==> src/rtl/gshare_branch_predictor.sv <==
// gshare_branch_predictor
//
// Gshare direction predictor with a direct-mapped branch target buffer,
// a non-speculative global history register and commit/mispredict counters.
//
// Ports
//   clk_i               clock, all state changes on the rising edge
//   reset_i             synchronous active-high reset
//   pc_fi_i             fetch PC (lookup is combinational)
//   pred_taken_fi_o     predicted taken (BTB hit AND PHT counter MSB)
//   pred_target_fi_o    predicted target, 0 on BTB miss
//   btb_hit_fi_o        BTB valid and tag match for pc_fi_i
//   pred_index_fi_o     PHT index used at fetch, returned later at update
//   update_valid_ex_i   resolved branch/jump present in EX
//   stall_ex_i          blocks the update while high
//   flush_ex_i          blocks the update while high
//   pc_ex_i             PC of the resolved instruction
//   update_index_ex_i   piped pred_index_fi_o
//   taken_ex_i          actual outcome
//   target_ex_i         actual target
//   pred_taken_ex_i     piped prediction
//   pred_target_ex_i    piped predicted target
//   mispredict_ex_o     combinational misprediction flag (not stall/flush gated)
//   branch_count_o      number of committed updates
//   mispredict_count_o  number of committed mispredictions

module gshare_branch_predictor #(
    parameter int PHT_ENTRIES = 256,
    parameter int GHR_WIDTH   = 8,
    parameter int BTB_ENTRIES = 64,
    localparam int IDX        = $clog2(PHT_ENTRIES),
    localparam int BIDX       = $clog2(BTB_ENTRIES)
) (
    input  logic            clk_i,
    input  logic            reset_i,
    input  logic [31:0]     pc_fi_i,
    output logic            pred_taken_fi_o,
    output logic [31:0]     pred_target_fi_o,
    output logic            btb_hit_fi_o,
    output logic [IDX-1:0]  pred_index_fi_o,
    input  logic            update_valid_ex_i,
    input  logic            stall_ex_i,
    input  logic            flush_ex_i,
    input  logic [31:0]     pc_ex_i,
    input  logic [IDX-1:0]  update_index_ex_i,
    input  logic            taken_ex_i,
    input  logic [31:0]     target_ex_i,
    input  logic            pred_taken_ex_i,
    input  logic [31:0]     pred_target_ex_i,
    output logic            mispredict_ex_o,
    output logic [31:0]     branch_count_o,
    output logic [31:0]     mispredict_count_o
);

    localparam int TAG_W = 32 - (BIDX + 2);

    // Two-bit saturating counter step.
    function automatic logic [1:0] sat_step(input logic [1:0] ctr, input logic taken);
        logic [1:0] nxt;
        if (taken) begin
            if (ctr == 2'b11) begin
                nxt = 2'b11;
            end else begin
                nxt = ctr + 2'd1;
            end
        end else begin
            if (ctr == 2'b00) begin
                nxt = 2'b00;
            end else begin
                nxt = ctr - 2'd1;
            end
        end
        return nxt;
    endfunction

    // State
    logic [1:0]             pht_q [PHT_ENTRIES];
    logic [GHR_WIDTH-1:0]   ghr_q, ghr_d;
    logic [BTB_ENTRIES-1:0] btb_valid_q;
    logic [TAG_W-1:0]       btb_tag_q [BTB_ENTRIES];
    logic [31:0]            btb_target_q [BTB_ENTRIES];
    logic [31:0]            branch_count_q, branch_count_d;
    logic [31:0]            mispredict_count_q, mispredict_count_d;

    // Lookup / update helper signals
    logic [IDX-1:0]         ghr_ext_s;
    logic [IDX-1:0]         fetch_index_s;
    logic [BIDX-1:0]        fetch_set_s;
    logic [TAG_W-1:0]       fetch_tag_s;
    logic                   fetch_hit_s;
    logic [BIDX-1:0]        update_set_s;
    logic [TAG_W-1:0]       update_tag_s;
    logic                   commit_s;
    logic                   mispredict_s;
    logic [1:0]             pht_next_s;
    logic [GHR_WIDTH:0]     ghr_shift_s;
    logic                   unused_s;

    // The low two PC bits never address anything (instructions are word aligned).
    assign unused_s = ^{pc_fi_i[1:0], pc_ex_i[1:0]};

    assign fetch_set_s  = pc_fi_i[BIDX+1:2];
    assign fetch_tag_s  = pc_fi_i[31:BIDX+2];
    assign update_set_s = pc_ex_i[BIDX+1:2];
    assign update_tag_s = pc_ex_i[31:BIDX+2];

    // Fetch-side lookup: gshare index, BTB tag compare, prediction.
    always_comb begin
        ghr_ext_s                  = '0;
        ghr_ext_s[GHR_WIDTH-1:0]   = ghr_q;
        fetch_index_s              = pc_fi_i[IDX+1:2] ^ ghr_ext_s;
        fetch_hit_s                = btb_valid_q[fetch_set_s] && (btb_tag_q[fetch_set_s] == fetch_tag_s);
        if (fetch_hit_s) begin
            pred_target_fi_o = btb_target_q[fetch_set_s];
            pred_taken_fi_o  = pht_q[fetch_index_s][1];
        end else begin
            pred_target_fi_o = 32'd0;
            pred_taken_fi_o  = 1'b0;
        end
    end

    assign btb_hit_fi_o    = fetch_hit_s;
    assign pred_index_fi_o = fetch_index_s;

    // Execute-side resolution: mispredict flag is ungated, commit is gated.
    always_comb begin
        mispredict_s = update_valid_ex_i &&
                       ((taken_ex_i != pred_taken_ex_i) ||
                        (taken_ex_i && (target_ex_i != pred_target_ex_i)));
        commit_s     = update_valid_ex_i && !stall_ex_i && !flush_ex_i;
        pht_next_s   = sat_step(pht_q[update_index_ex_i], taken_ex_i);
        // Shifting through a (GHR_WIDTH+1)-bit vector covers GHR_WIDTH = 1 too.
        ghr_shift_s  = {ghr_q, taken_ex_i};
    end

    assign mispredict_ex_o = mispredict_s;

    // Next-state for history and counters.
    always_comb begin
        ghr_d              = ghr_q;
        branch_count_d     = branch_count_q;
        mispredict_count_d = mispredict_count_q;
        if (commit_s) begin
            ghr_d          = ghr_shift_s[GHR_WIDTH-1:0];
            branch_count_d = branch_count_q + 32'd1;
            if (mispredict_s) begin
                mispredict_count_d = mispredict_count_q + 32'd1;
            end else begin
                mispredict_count_d = mispredict_count_q;
            end
        end else begin
            ghr_d          = ghr_q;
            branch_count_d = branch_count_q;
        end
    end

    // State update; reset wins over a same-cycle commit.
    always_ff @(posedge clk_i) begin
        if (reset_i) begin
            ghr_q              <= '0;
            branch_count_q     <= 32'd0;
            mispredict_count_q <= 32'd0;
            btb_valid_q        <= '0;
            for (int i = 0; i < PHT_ENTRIES; i++) begin
                pht_q[i] <= 2'b01;
            end
        end else begin
            ghr_q              <= ghr_d;
            branch_count_q     <= branch_count_d;
            mispredict_count_q <= mispredict_count_d;
            if (commit_s) begin
                pht_q[update_index_ex_i] <= pht_next_s;
            end
            // Only taken outcomes allocate; aliasing entries are overwritten.
            if (commit_s && taken_ex_i) begin
                btb_valid_q[update_set_s]  <= 1'b1;
                btb_tag_q[update_set_s]    <= update_tag_s;
                btb_target_q[update_set_s] <= target_ex_i;
            end
        end
    end

    assign branch_count_o     = branch_count_q;
    assign mispredict_count_o = mispredict_count_q;

endmodule

==> config.mk <==
export PLATFORM = ihp-sg13g2
export DESIGN_NAME = gshare_branch_predictor
export DESIGN_NICKNAME = d
export VERILOG_FILES = /design/src/rtl/gshare_branch_predictor.sv
export SDC_FILE = /design/constraint.sdc
export NUM_CORES = 2
export LEC_CHECK = 0
export BUFFER_PORTS_ARGS = -buffer_cell sg13g2_buf_2
export CORE_MARGIN = 20
export CORE_UTILIZATION = 40
export CTS_BUF_LIST = sg13g2_buf_4 sg13g2_buf_8 sg13g2_buf_16
export CTS_CLUSTER_SIZE = 5
export DETAILED_ROUTE_END_ITERATION = 10
export GPL_ROUTABILITY_DRIVEN = 0
export PLACE_DENSITY = 0.54
export SETUP_SLACK_MARGIN = 0.5
export SLEW_MARGIN = 15
export SYNTH_ARGS = -nofsm -noshare
export SYNTH_HDL_FRONTEND = slang
export SYNTH_SLANG_ARGS = --single-unit
==> constraint.sdc <==
create_clock -name clk_i -period 5.4 [get_ports clk_i]
set_input_delay 1.62 -clock clk_i [delete_from_list [all_inputs] [get_ports clk_i]]
set_output_delay 1.62 -clock clk_i [all_outputs]
set_load 0.1 [all_outputs]
# Yosys cells after proc, flatten, opt, wreduce, memory -nomap -nowiden
# Memories as Yosys holds them, arrays and structs flattened.
# Cells that the tools add are included.
totals:
  register_bits: 136
  mem_bits_rw: 4096
  out_inout_bits: 107
  word_cells: 53
  memories: 3
classes:
  addsub: 4
  n_lt_le_gt_ge: 3
  n_eq_ne: 4
  muxes: 20
  bitwise: 2
  n_reduce_logical: 13
mem_list:
  columns: ["memory", "words", "width", "read_ports", "rd_ports_with_merged_regs", "wr", "line", "rtl"]
  rows:
  - ["btb_target_q", 64, 32, 1, 0, 1, "81", "logic [31:0] btb_target_q [BTB_ENTRIES];"]
  - ["btb_tag_q", 64, 24, 1, 0, 1, "80", "logic [TAG_W-1:0] btb_tag_q [BTB_ENTRIES];"]
  - ["pht_q", 256, 2, 2, 0, 256, "77", "logic [1:0] pht_q [PHT_ENTRIES];"]
ops:
  columns: ["cell", "count"]
  rows:
  - ["$add A32 B1 Y32 const B", 2]
  - ["$or A64 B64 Y64", 1]
  - ["$mux W32", 1]
  - ["$ne A32 B32 Y1", 1]
  - ["$eq A24 B24 Y1", 1]
  - ["$lt A6 B7 Y1 const B", 2]
  - ["$mux W1", 12]
  - ["$mux W2", 4]
  - ["$mux W8", 1]
  - ["$xor A8 B8 Y8", 1]
  - ["$logic_and A1 B1 Y1", 7]
  - ["$bmux W1 S6", 1]
  - ["$demux W1 S6", 1]
  - ["$ge A6 B1 Y1 const B", 1]
  - ["$add A2 B1 Y2 const B", 1]
  - ["$eq A2 B2 Y1 const B", 1]
  - ["$logic_not A1 Y1", 2]
  - ["$logic_not A2 Y1", 1]
  - ["$reduce_and A2 Y1", 1]
  - ["$reduce_or A2 Y1", 1]
  - ["$sub A2 B1 Y2 const B", 1]
  - ["$logic_or A1 B1 Y1", 1]
  - ["$ne A1 B1 Y1", 1]

# Longest topological paths before layout
logic_depth:
  ltp_word: 8
  depth_mapped: 17
  depth_no_buf: 10

# Worst setup path after synthesis
# Ideal clock, no wire load.
synth_path:
  path_type: "input -> output"
  startpoint: "input port pc_fi_i[4]"
  endpoint: "output port pred_taken_fi_o"
  arrival_time_ps: 3764
  required_ps: 3780
  slack_ps: 16
  path_stages: 13
  path_buffers: 4
  cell_sequence: "buf_16 -> buf_8 -> buf_8 -> mux4_1 -> a22oi_1 -> a21oi_1 -> nor4_1 -> xnor2_1 -> nor4_2 -> and4_1 -> nand4_1 -> buf_4 -> nor4_2"
synth_via:
  elab_chain_cells: 4
  elab_cells_between_ends: 8
synth_lines:
  columns: ["item", "line", "rtl"]
  rows:
  - ["from (decl)", "36", "input logic [31:0] pc_fi_i,"]
  - ["$mem_v2 Z64 W24 / $bmux W1 S6 (equally long branches)", null, null]
  - ["$eq A24 B24 Y1 / $mux W1 (equally long branches)", "112", "fetch_hit_s = btb_valid_q[fetch_set_s] && (btb_tag_q[fetch_set_s] == fetch_tag_s);"]
  - ["$logic_and A1 B1 Y1", "112", null]
  - ["$mux W1 *", "113", "if (fetch_hit_s) begin"]
  - ["to (decl)", "37", "output logic pred_taken_fi_o,"]
# Every way passes the cells marked *; elsewhere a longest branch is shown, timed or not. The select of a mux whose other input is x is not followed.

# Worst setup path in the final report
# Same ends and word-level chain as after synthesis.

==> results.json <==
{
  "status": "finished, violations left",
  "violations": "max-fanout violations, negative setup slack",
  "cp-end-kind": "output port",
  "finalHoldWorstSlack_ns": 0.285,
  "hold_viol_final": 0,
  "min_path_type": "reg2reg",
  "crit_type": "in2out",
  "cts_made_buffers": 1044,
  "drive_above_1_share_pct": 11.4,
  "critPathArrivalTime_ns": 4.61,
  "synth-compound-area-share_pct": 1.85,
  "power_density_nw_per_um2": 191,
  "io_pins": 250,
  "fin_skew_ns": 0.0279,
  "grt_pass1_wl_mm": 1270,
  "nWellTaps": 0,
  "grt_pass1_vias": 134452,
  "grt_antenna_before_repair": 46,
  "dpl.hpwl_mm": 702,
  "syn-mean-instance-area_um2": 27.0,
  "startpoint_type": "input port",
  "rr_startpoint": "pht_q[70][1]$_SDFFCE_PN0P_",
  "ant_nets": 0,
  "min-delay-start": "btb_valid_q[28]$_SDFFE_PP0P_",
  "wirelength_mm": 932,
  "grt_max_degree": 17,
  "critPathRequiredTime_ns": 3.78,
  "relSlewSlack_pct": 43.1,
  "cts_tree": "done",
  "insertion_delay_ns": 0.61,
  "io_buffers": 245,
  "period_needed_ns": 6.23,
  "clk_pin_slew_ns": 0.02,
  "die-width_um": 999,
  "setup_viol": 34,
  "vias_per_cell": 6.14,
  "grt_usage_pct": 11.7,
  "dp_cells": 19123,
  "clockBufferDepth": 5,
  "cap_violations": 0,
  "tightest_slew_ns": 1.43,
  "firstDrtPassIters": 6,
  "synth_comb_area_leader": "multiplexers",
  "synth.mux.area_fraction_pct": 32.3,
  "rows": 253,
  "fillerInstances": 47990,
  "synthCells": 13634,
  "netlist_area_um2": 368000,
  "place_ws_ns": -1.49,
  "vias": 124342,
  "finalCritPeriodShare_pct": 115,
  "coreArea_um2": 917000,
  "crit_fanout": 8,
  "stdcell_count": 20253,
  "wl_per_cell_um": 46.0,
  "initialDrtViolationCount": 5781,
  "rrSetupSlack_ns": 2.82,
  "ys_warn_count": 1,
  "overflow": 0,
  "reg2regPathDepth": 14,
  "finalWorstSetupSlack_ns": -0.833,
  "worstHoldEndpoint": "btb_valid_q[28]$_SDFFE_PP0P_",
  "cts.sink_count": 4232,
  "fin_nets": 20330,
  "dieArea_um2": 998000,
  "synth_ff_type": "dfrbpq_1",
  "ys_types": 42,
  "maxSlewViolCount": 0,
  "ys_seq_area_share_pct": 56.3,
  "ys_seq_elements": 4232,
  "areaGrowthSynthToFinish_pct": 25.0,
  "p_leak_uw": 32.1,
  "drcViolationCount": 0,
  "drv_fanout": 7,
  "final_cell_mix": "dfrbpq_1, tiehi, mux2_1, buf_1, mux4_1",
  "cts_max_level": 7,
  "start_util_pct": 40.1,
  "r2r_end": "pht_q[118][0]$_SDFFCE_PN1P_",
  "rsz0062_at_grt": "yes",
  "yosys.area_share.simple_pct": 4.12,
  "hold_depth": 2,
  "vdd_drop_max_uv": 6450,
  "die_y_um": 999,
  "max_freq_mhz": 160,
  "synth_xor_area_share_pct": 0.477,
  "cts_root_buf": "buf_16"
}
==> Yosys cell counts, types with 121 or more instances <==
master,number,share of area (%)
o21ai_1,170,0.42
mux4_1,1175,12
nor2_1,460,0.91
mux2_1,4078,20
buf_2,441,1.1
nor2b_1,295,0.73
buf_1,690,1.4
nand2_1,172,0.34
a21oi_1,337,0.83
buf_4,204,0.80
nand2b_1,155,0.38
a22oi_1,143,0.42
buf_8,191,1.2
nand3_1,121,0.30
nor3_1,292,0.72
dfrbpq_1,4232,56
==> sequential cells by signal, indices dropped and copies added, names as in the netlist <==
signal              flops
branch_count_o         32
btb_tag_q            1536
btb_target_q         2048
btb_valid_q            64
ghr_ext_s               8
mispredict_count_o     32
pht_q                 512
==> layout make-up <==
class / count / area (um2) / share of cell area [%]
Antenna cell: 18 / 98.0 / 0.0213
Clock buffer: 1094 / 49600 / 10.8
Inverter: 41 / 247 / 0.0536
Multi-Input combinational cell: 7802 / 143000 / 31.0
Sequential cell: 4232 / 207000 / 45.1
Tie cell: 4232 / 30700 / 6.68
Timing Repair Buffer: 2834 / 29300 / 6.37
==> worst max-delay path, cell delays in order <==
cell      delay (ns)
buf_16          0.05
buf_16          0.08
buf_8           0.11
buf_8           0.12
buf_8           0.09
mux4_1          0.27
a21oi_2         0.09
nand2b_1        0.08
or2_1           0.09
a22oi_1         0.12
buf_4           0.12
nor4_2          0.19
xnor2_1         0.11
buf_4           0.10
nor4_2          0.27
buf_2           0.17
nand4_1         0.22
buf_4           0.17
buf_1           0.09
buf_8           0.09
nor4_2          0.12
buf_8           0.12
buf_16          0.08
==> worst max-delay path by stage <==
stage / startpoint / endpoint / slack, ns
floorplan: pc_fi_i[4] / pred_taken_fi_o / 0.09
global placement: pc_fi_i[4] / pred_target_fi_o[3] / -1.52
detailed placement: pc_fi_i[4] / pred_target_fi_o[3] / -1.49
CTS: pc_fi_i[4] / pred_target_fi_o[22] / -1.0
global route: pc_fi_i[4] / pred_target_fi_o[22] / -1.05
finish: pc_fi_i[4] / pred_taken_fi_o / -0.83
==> per-stage QoR <==
stage                     util [%]  setup TNS, ns  power [uW]  instance area (um2)
after detailed placement      44.7         -48.68       46600               409000
after CTS                     50.1         -32.58       87800               460000
final                         50.2         -26.25       87800               460000
after global routing          50.2         -34.42       89500               460000
after global placement        44.7         -49.70       46600               409000
after floorplan                  -              0       45800               399000
==> report_power, final <==
part / internal [uW] / switching, uW
Clock: 29300 / 12100
Sequential: 42800 / 135
Combinational: 1670 / 1810
Total: 73800 / 14000
==> per-layer routing <==
metal / vias up / track usage, % / wire (um)
Metal5: - / 0.0354 / 1100
Metal4: 54 / 0.173 / 15600
Metal3: 1566 / 21.0 / 455000
Metal2: 59035 / 26.0 / 460000
Metal1: 63687 / - / -
==> timing repair <==
| item | 4_1_cts | 5_1_grt |
|---|---|---|
| hold buffers | 0 | 0 |
| endpoints found under the setup margin | 36 | 36 |
| pin swaps | 17 | 16 |
| setup buffers | 12 | 6 |
| gates resized for setup | 75 | 39 |
==> cell families after synthesis <==
logic type,Yosys count
buf+inv,1599
xor+xnor,121
mux,5253
simple gates,1731
other cells,1
flops,4232
compound gates,697
Power figures use the tool's default switching activity.
